<file path="src/rtl/rv_alu_mc.sv">
// rv_alu_mc: registered XLEN-wide integer ALU with a 2-stage multiplier and an iterative radix-2 divider.
// Optional Zbb ops (MIN/MAX/MINU/MAXU/ANDN/ORN/XNOR) are built only when RV_ALU_ZBB_EN is defined.
package pkg_rv_decode;
  typedef enum logic [4:0] {
    ALU_ADD = 5'd0, ALU_SUB, ALU_S2, ALU_SLT, ALU_SLTU, ALU_XOR, ALU_OR, ALU_AND,
    ALU_SLL, ALU_SRL, ALU_SRA,
    ALU_MUL, ALU_MULH, ALU_MULHSU, ALU_MULHU,
    ALU_DIV, ALU_DIVU, ALU_REM, ALU_REMU,
    ALU_MIN, ALU_MAX, ALU_MINU, ALU_MAXU, ALU_ANDN, ALU_ORN, ALU_XNOR
  } alu_t;
endpackage

module rv_alu_mc
  import pkg_rv_decode::*;
#(
  parameter int XLEN = 32,
  parameter int SHW  = $clog2(XLEN)
) (
  input  logic            clk,
  input  logic            xreset,
  input  logic            rdy,
  input  logic            start,
  input  alu_t            alu,
  input  logic [XLEN-1:0] rrd1,
  input  logic [XLEN-1:0] rrd2,
  output logic [XLEN-1:0] rwdat,
  output logic            busy,
  output logic            cmpl,
  output logic            mulop
);

  localparam int CW = $clog2(XLEN + 1);
  localparam logic [XLEN-1:0] MOST_NEG = {1'b1, {(XLEN-1){1'b0}}};

  typedef enum logic [1:0] {IDLE, MUL2, DIV, DFIX} state_t;

  state_t          r_state, w_state_nxt;
  logic [XLEN-1:0] r_rwdat;
  logic            r_cmpl;
  logic            r_mulop;
  logic [XLEN:0]   r_ma, r_mb;
  logic            r_mlo;
  logic [XLEN-1:0] r_quo, r_rem, r_dvs;
  logic            r_s1, r_s2, r_isrem;
  logic [CW-1:0]   r_cnt;

  logic            w_issue, w_is_mul, w_is_div, w_div_signed, w_div_rem;
  logic            w_div_zero, w_div_ovf, w_div_special;
  logic            w_slt, w_sltu, w_s1, w_s2;
  logic [SHW-1:0]  w_shamt;
  logic [XLEN-1:0] w_simple, w_special, w_mag1, w_mag2;
  logic [2*XLEN-1:0] w_ea, w_eb, w_prod;
  logic [XLEN:0]   w_rsh, w_dif;
  logic            w_ge;
  logic [XLEN-1:0] w_qfix, w_rfix;

  assign w_issue      = start & rdy & (r_state == IDLE);
  assign w_is_mul     = alu inside {ALU_MUL, ALU_MULH, ALU_MULHSU, ALU_MULHU};
  assign w_is_div     = alu inside {ALU_DIV, ALU_DIVU, ALU_REM, ALU_REMU};
  assign w_div_signed = (alu == ALU_DIV) | (alu == ALU_REM);
  assign w_div_rem    = (alu == ALU_REM) | (alu == ALU_REMU);
  assign w_div_zero   = (rrd2 == '0);
  assign w_div_ovf    = w_div_signed & (rrd1 == MOST_NEG) & (rrd2 == '1);
  assign w_div_special = w_is_div & (w_div_zero | w_div_ovf);

  assign w_slt   = $signed(rrd1) < $signed(rrd2);
  assign w_sltu  = rrd1 < rrd2;
  assign w_shamt = rrd2[SHW-1:0];

  // Single-cycle result; any code not listed (including the Zbb codes when disabled) yields zero.
  always_comb begin
    w_simple = '0;
    case (alu)
      ALU_ADD:  w_simple = rrd1 + rrd2;
      ALU_SUB:  w_simple = rrd1 - rrd2;
      ALU_S2:   w_simple = rrd2;
      ALU_SLT:  w_simple = {{(XLEN-1){1'b0}}, w_slt};
      ALU_SLTU: w_simple = {{(XLEN-1){1'b0}}, w_sltu};
      ALU_XOR:  w_simple = rrd1 ^ rrd2;
      ALU_OR:   w_simple = rrd1 | rrd2;
      ALU_AND:  w_simple = rrd1 & rrd2;
      ALU_SLL:  w_simple = rrd1 << w_shamt;
      ALU_SRL:  w_simple = rrd1 >> w_shamt;
      ALU_SRA:  w_simple = $signed(rrd1) >>> w_shamt;
`ifdef RV_ALU_ZBB_EN
      ALU_MIN:  w_simple = w_slt  ? rrd1 : rrd2;
      ALU_MAX:  w_simple = w_slt  ? rrd2 : rrd1;
      ALU_MINU: w_simple = w_sltu ? rrd1 : rrd2;
      ALU_MAXU: w_simple = w_sltu ? rrd2 : rrd1;
      ALU_ANDN: w_simple = rrd1 & ~rrd2;
      ALU_ORN:  w_simple = rrd1 | ~rrd2;
      ALU_XNOR: w_simple = ~(rrd1 ^ rrd2);
`endif
      default:  w_simple = '0;
    endcase
  end

  always_comb begin
    w_special = '0;
    if (w_div_zero)
      w_special = w_div_rem ? rrd1 : '1;
    else if (w_div_ovf)
      w_special = w_div_rem ? '0 : MOST_NEG;
  end

  assign w_s1   = w_div_signed & rrd1[XLEN-1];
  assign w_s2   = w_div_signed & rrd2[XLEN-1];
  assign w_mag1 = w_s1 ? -rrd1 : rrd1;
  assign w_mag2 = w_s2 ? -rrd2 : rrd2;

  // Explicit sign extension to 2*XLEN makes the low 2*XLEN bits of a plain product exact.
  assign w_ea   = {{(XLEN-1){r_ma[XLEN]}}, r_ma};
  assign w_eb   = {{(XLEN-1){r_mb[XLEN]}}, r_mb};
  assign w_prod = w_ea * w_eb;

  // Restoring step: the extra top bit of the difference is the borrow.
  assign w_rsh  = {r_rem, r_quo[XLEN-1]};
  assign w_dif  = w_rsh - {1'b0, r_dvs};
  assign w_ge   = ~w_dif[XLEN];
  assign w_qfix = (r_s1 ^ r_s2) ? -r_quo : r_quo;
  assign w_rfix = r_s1 ? -r_rem : r_rem;

  always_ff @(posedge clk or negedge xreset) begin
    if (!xreset)
      r_state <= IDLE;
    else
      r_state <= w_state_nxt;
  end

  always_comb begin
    w_state_nxt = r_state;
    if (rdy) begin
      case (r_state)
        IDLE: begin
          if (w_issue && w_is_mul)
            w_state_nxt = MUL2;
          else if (w_issue && w_is_div && !w_div_special)
            w_state_nxt = DIV;
        end
        MUL2:    w_state_nxt = IDLE;
        DIV:     if (r_cnt == CW'(1)) w_state_nxt = DFIX;
        DFIX:    w_state_nxt = IDLE;
        default: w_state_nxt = IDLE;
      endcase
    end
  end

  // Datapath registers; everything freezes while rdy is low.
  always_ff @(posedge clk or negedge xreset) begin
    if (!xreset) begin
      r_rwdat <= '0;
      r_cmpl  <= 1'b0;
      r_mulop <= 1'b0;
      r_ma    <= '0;
      r_mb    <= '0;
      r_mlo   <= 1'b0;
      r_quo   <= '0;
      r_rem   <= '0;
      r_dvs   <= '0;
      r_s1    <= 1'b0;
      r_s2    <= 1'b0;
      r_isrem <= 1'b0;
      r_cnt   <= '0;
    end else if (rdy) begin
      r_cmpl <= 1'b0;
      case (r_state)
        IDLE: begin
          if (w_issue) begin
            r_mulop <= w_is_mul | w_is_div;
            if (w_is_mul) begin
              r_ma  <= {(alu != ALU_MULHU) & rrd1[XLEN-1], rrd1};
              r_mb  <= {((alu == ALU_MUL) | (alu == ALU_MULH)) & rrd2[XLEN-1], rrd2};
              r_mlo <= (alu == ALU_MUL);
            end else if (w_is_div && !w_div_special) begin
              r_quo   <= w_mag1;
              r_dvs   <= w_mag2;
              r_rem   <= '0;
              r_s1    <= w_s1;
              r_s2    <= w_s2;
              r_isrem <= w_div_rem;
              r_cnt   <= CW'(XLEN);
            end else begin
              r_rwdat <= w_is_div ? w_special : w_simple;
              r_cmpl  <= 1'b1;
            end
          end else begin
            r_mulop <= 1'b0;
          end
        end
        MUL2: begin
          r_rwdat <= r_mlo ? w_prod[XLEN-1:0] : w_prod[2*XLEN-1:XLEN];
          r_cmpl  <= 1'b1;
        end
        DIV: begin
          r_rem <= w_ge ? w_dif[XLEN-1:0] : w_rsh[XLEN-1:0];
          r_quo <= {r_quo[XLEN-2:0], w_ge};
          r_cnt <= r_cnt - CW'(1);
        end
        DFIX: begin
          r_rwdat <= r_isrem ? w_rfix : w_qfix;
          r_cmpl  <= 1'b1;
        end
        default: r_cmpl <= 1'b0;
      endcase
    end
  end

  assign rwdat = r_rwdat;
  assign busy  = (r_state != IDLE);
  assign cmpl  = r_cmpl & rdy;
  assign mulop = r_mulop;

endmodule

</file>
<file path="config.mk">
export PLATFORM = asap7
export DESIGN_NAME = rv_alu_mc
export DESIGN_NICKNAME = d
export VERILOG_FILES = /design/src/rtl/rv_alu_mc.sv
export SDC_FILE = /design/constraint.sdc
export NUM_CORES = 2
export LEC_CHECK = 0
export BUFFER_PORTS_ARGS = -buffer_cell BUFx4_ASAP7_75t_R
export CAP_MARGIN = 10
export CORE_ASPECT_RATIO = 0.5
export CORE_MARGIN = 1.5
export CORE_UTILIZATION = 50
export CORNER = TC
export CTS_CLUSTER_DIAMETER = 20
export DETAILED_ROUTE_END_ITERATION = 10
export PLACE_DENSITY = 0.68
export SETUP_SLACK_MARGIN = 10.0
export SLEW_MARGIN = 10
export SYNTH_ARGS = -nofsm -noshare
export SYNTH_HDL_FRONTEND = slang
export SYNTH_SLANG_ARGS = --single-unit
</file>
<file path="constraint.sdc">
# times in ps, capacitances in fF
create_clock -name clk -period 2350 [get_ports clk]
set_input_delay 352.5 -clock clk [delete_from_list [all_inputs] [get_ports clk]]
set_output_delay 352.5 -clock clk [all_outputs]
set_load 3 [all_outputs]
</file>
# Word-level counts from Yosys, hierarchy flattened
# Index checks and enable logic that the tools add are counted.
# totals
ff_bits,208
out_inout_bits,35
wordCells,138
# op_classes
addsub,8
n_mul,1
n_lt_le_gt_ge,2
n_eq_ne,31
shifts,3
mux,38
bitwise,21
n_reduce_logical,20
# ops
cell,n
$mux 32,21
$pmux 32 s11,1
$neg 32->32,4
$pmux 32 s2,2
$pmux 32 s3,1
$eq 32x32->1 const B,2
$lt 32x32->1,2
$mul 33x33->64,1
$eq 5x4->1 const B,8
$sub 33x32->33,1
$add 32x32->32,1
$and 32x32->32,1
$logic_not 32->1,1
$or 32x32->32,1
$shl 32x5->32,1
$shr 32x5->32,1
$sshr 32x5->32,1
$sub 32x32->32,1
$xor 32x32->32,1
$eq 5x3->1 const B,4
$mux 6,3
$eq 5x5->1 const B,3
$reduce_and 5->1,3
$pmux 6 s2,1
29 further kinds,58

# Logic depth before layout (Yosys ltp)
# depth
depth_word,12
ltp_mapped,37
mapped_depth_nobuf,33

# Worst setup path before layout
# No wires, ideal clock.
# synth_path
path_kind,reg2reg
start,register r_ma[32]
end,"register r_rwdat[30], in the netlist rwdat[30]"
setup_time_ps,28.5
arrival_ps,1268.1
required_ps,2321.5
setup_slack_ps,1053.4
stages_incl_launch_ff,30
path_cell_list,DFFASRHQNx1 BUFx2 BUFx2 BUFx2 BUFx2 OR2x2 FAx1 INVx1 OA21x2 XNOR2x2 INVx1 FAx1 INVx1 FAx1 INVx1 FAx1 INVx1 FAx1 OR2x2 MAJx2 MAJx2 MAJx2 MAJx2 MAJx2 MAJx2 MAJx2 OA21x2 XOR2x2 OA211x2 AOI22x1
# synth_between
elab_chain_cells,3
# synth_rtl
item,line,source
"start, declared",41,"logic [XLEN:0] r_ma, r_mb;"
"start signal, assigned",171,"r_ma <= {(alu != ALU_MULHU) & rrd1[XLEN-1], rrd1};"
$mul 33x33->64,114,assign w_prod = w_ea * w_eb;
$mux 32,191,r_rwdat <= r_mlo ? w_prod[XLEN-1:0] : w_prod[2*XLEN-1:XLEN];
$pmux 32 s3,166,case (r_state)
"end signal, assigned",183,r_rwdat <= w_is_div ? w_special : w_simple;
"end signal, assigned",191,
"end signal, assigned",200,r_rwdat <= r_isrem ? w_rfix : w_qfix;
"end, declared",38,logic [XLEN-1:0] r_rwdat;
# No other way between the ends.
# A chain may end at the register's enable or synchronous reset.

# Worst setup path after layout
# layout_path
start,register r_mb[6]
end,"register r_rwdat[30], in the netlist rwdat[30]"
# layout_between
elab_chain_cells,3
# layout_rtl
item,line,source
"start, declared",41,
"start signal, assigned",172,"r_mb <= {((alu == ALU_MUL) | (alu == ALU_MULH)) & rrd2[XLEN-1], rrd2};"
$mul 33x33->64,114,
$mux 32,191,
$pmux 32 s3,166,
# No other way between the ends.

==> impl_metrics.json <==
{
  "worstHoldPathCells": 1,
  "hold_class": "register to register",
  "tightest_slew_ps": 271,
  "r2r-end": "rwdat[30]",
  "antenna_left": 0,
  "crit_buf_inv": 4,
  "crit_path_end_kind": "register",
  "die_w_microns": 63.0,
  "path_common_cell": "FAx1",
  "arrival_ps": 1420,
  "grt_pass1_wl_microns": 36500,
  "cts_resized": 0,
  "cp_max_fo": 27,
  "hold_viol_final": 0,
  "drt_drc_violations_left": 0,
  "synth_cell_types": 43,
  "routedWlPerCell_microns": 2.86,
  "rows": 110,
  "rsz0062_at_grt": "false",
  "numCtsBuffers": 16,
  "wl_microns": 24600,
  "synth_area_sq_um": 900,
  "r2r_start": "r_mb[6]",
  "cp_top_family": "adder cells",
  "slew_violations": 0,
  "finalCritPeriodShare": 0.582,
  "r2r_setup_slack_ps": 982,
  "fin_skew_ps": 6.91,
  "coreArea_sq_mm": 0.00178,
  "port_buffers": 107,
  "setup_viol": 0,
  "crit_type": "register to register",
  "grt_pass1_vias": 61600,
  "drt_iter0_markers": 1724,
  "cts-root-buf": "BUFx16f",
  "antenna_cells": 0,
  "worst_setup_path_start_kind": "register",
  "worstHoldStart": "r_cmpl",
  "crit_required_ps": 2402,
  "slowest_delay_ps": 133,
  "ys_seq_elements": 208,
  "cts.sinks": 208,
  "layout_min_cycle_time_ps": 1368,
  "synth_ff_type": "DFFASRHQNx1",
  "ys_seq_area_frac": 0.0876,
  "tns_ps": 0,
  "clk_latency_ps": 81,
  "viasPerCell": 7.96,
  "nNetsFinal": 9395,
  "grt_util_all_layers": 0.141,
  "reg2reg_depth": 30,
  "cts_max_level": 1,
  "initial_utilization": 0.505,
  "slew_headroom": 0.154,
  "synth.avg_cell_area_sq_um": 0.108,
  "fmax_mhz": 731,
  "yosys_warnings": 1,
  "cts_setup_buffers": 0,
  "drive_above_1_share": 0.230,
  "critPathSlowestCell": "DFFASRHQNx1",
  "grt_max_degree": 111,
  "syn_inst": 8374,
  "first_pass_iters": 7,
  "holdWs_ps": 57.0,
  "synthArstFlopShare": 1.00,
  "die_area_sq_mm": 0.00208,
  "vias": 68400,
  "hold-path-endpoint": "r_cmpl",
  "ios": 108,
  "dp_hpwl_microns": 19400,
  "area_growth_pct": 0.857,
  "routabilityCongestion": 0.669,
  "status": "completed",
  "die_h_microns": 33.0,
  "overflow": 0,
  "clockBufferDepth": 3,
  "cts_tree": "done",
  "drv_cap": 0,
  "cts_hold_buffers": 0,
  "clkTransAtPathRegs_ps": 18
}
## synth_stat cells (6+ instances only)
cell type	instances	area share
AND2x2	234	0.023
AND3x1	174	0.017
AND4x1	31	0.0035
AND5x1	14	0.0018
AO21x1	459	0.045
AO221x1	63	0.010
AO222x2	7	0.0014
AO22x1	14	0.0020
AO31x2	8	0.0021
AO32x1	44	0.0057
AOI211x1	13	0.0025
AOI21x1	101	0.013
BUFx2	550	0.045
BUFx3	6	0.00058
DFFASRHQNx1	208	0.088
FAx1	1077	0.24
INVx1	2073	0.10
MAJx2	168	0.024
NAND2x1	251	0.024
NOR2x1	1219	0.12
NOR3x1	7	0.0012
OA211x2	115	0.015
OA21x2	254	0.029
OA222x2	9	0.0017
OA22x2	36	0.0058
OA31x2	12	0.0029
OAI21x1	118	0.015
OAI22x1	24	0.0039
OR2x2	260	0.025
OR3x1	182	0.018
OR4x1	51	0.0058
OR5x1	18	0.0023
XNOR2x2	376	0.067
XOR2x2	175	0.031
## registers in the layout, summed over array words and instances, names as in the netlist, 2 cells and up
signal / count
r_quo: 32
r_state: 2
r_dvs: 32
r_cnt: 6
r_ma: 33
r_mb: 33
r_rem: 32
rwdat: 32
## layout by cell type (no fill, tap or decap), types with 208 or more instances in the layout
master	instances
AND2x2	234
AO21x1	458
DFFASRHQNx1	208
FAx1	1077
INVx1	2072
NAND2x1	251
NOR2x1	1219
OA21x2	254
OR2x2	260
TIEHIx1	208
XNOR2x2	376
## per-layer routing
metal  routed length [microns]  global-route usage
M2                        7600               0.323
M3                       12000               0.289
M4                        4310              0.0539
M5                         637              0.0203
M6                          47            0.000762
M7                           6            0.000323
## cell families after synthesis
group,Yosys count,share of synthesized area
xor gates and xnor gates,552,0.0983
AOI/OAI and AO/OA,1295,0.159
and+or+nand+nor,2443,0.240
DFF,208,0.0876
adders and majority gates,1245,0.269
buffers and inverters,2630,0.146
other,1,0.0000486
## worst register-to-register path: cells and delay by family (launching register included)
| kind | cells | stage delay (ps) |
|---|---|---|
| XOR/XNOR | 2 | 61 |
| adder cells (fa/ha/maj) | 9 | 506 |
| flip-flops | 1 | 133 |
| AO/OA/AOI/OAI | 12 | 370 |
| AND/OR/NAND/NOR | 3 | 135 |
| buffers and inverters | 4 | 138 |
## per-stage QoR
stage | area (sq um) | worst slack, ps | std cells | util
2_1_floorplan | 909 | 1053 | 8581 | -
3_3_place_gp | 899 | 1014 | 8559 | 0.504
3_5_place_dp | 899 | 1001 | 8559 | 0.504
4_1_cts | 908 | 993 | 8587 | 0.510
5_1_grt | 908 | 946 | 8587 | 0.510
6_report | 908 | 982 | 8587 | 0.510
## worst max-delay path by stage
| stage | end | slack [ps] | cells past startpoint | start |
|---|---|---|---|---|
| global route | rwdat[30] | 946 | 30 | r_mb[6] |
| global placement | rwdat[26] | 1014 | 30 | r_mb[6] |
| floorplan | rwdat[30] | 1053 | 29 | r_ma[32] |
| CTS | rwdat[30] | 993 | 30 | r_mb[6] |
| detailed placement | rwdat[26] | 1001 | 30 | r_mb[6] |
| finish | rwdat[30] | 982 | 30 | r_mb[6] |
## cell type report
cell class | count | area (sq um)
fillers | 9656 | 874
multi-input cells | 5535 | 690
inverters | 2073 | 90.7
flip-flops and latches | 208 | 78.8
repair buffers | 203 | 20.5
well taps | 332 | 9.68
tie cells | 208 | 9.10
clock buffers | 19 | 7.44
clock inverters | 9 | 1.81
Power is not shown: default switching activity piles up to over one toggle a cycle in this logic, so the estimate is an artifact.
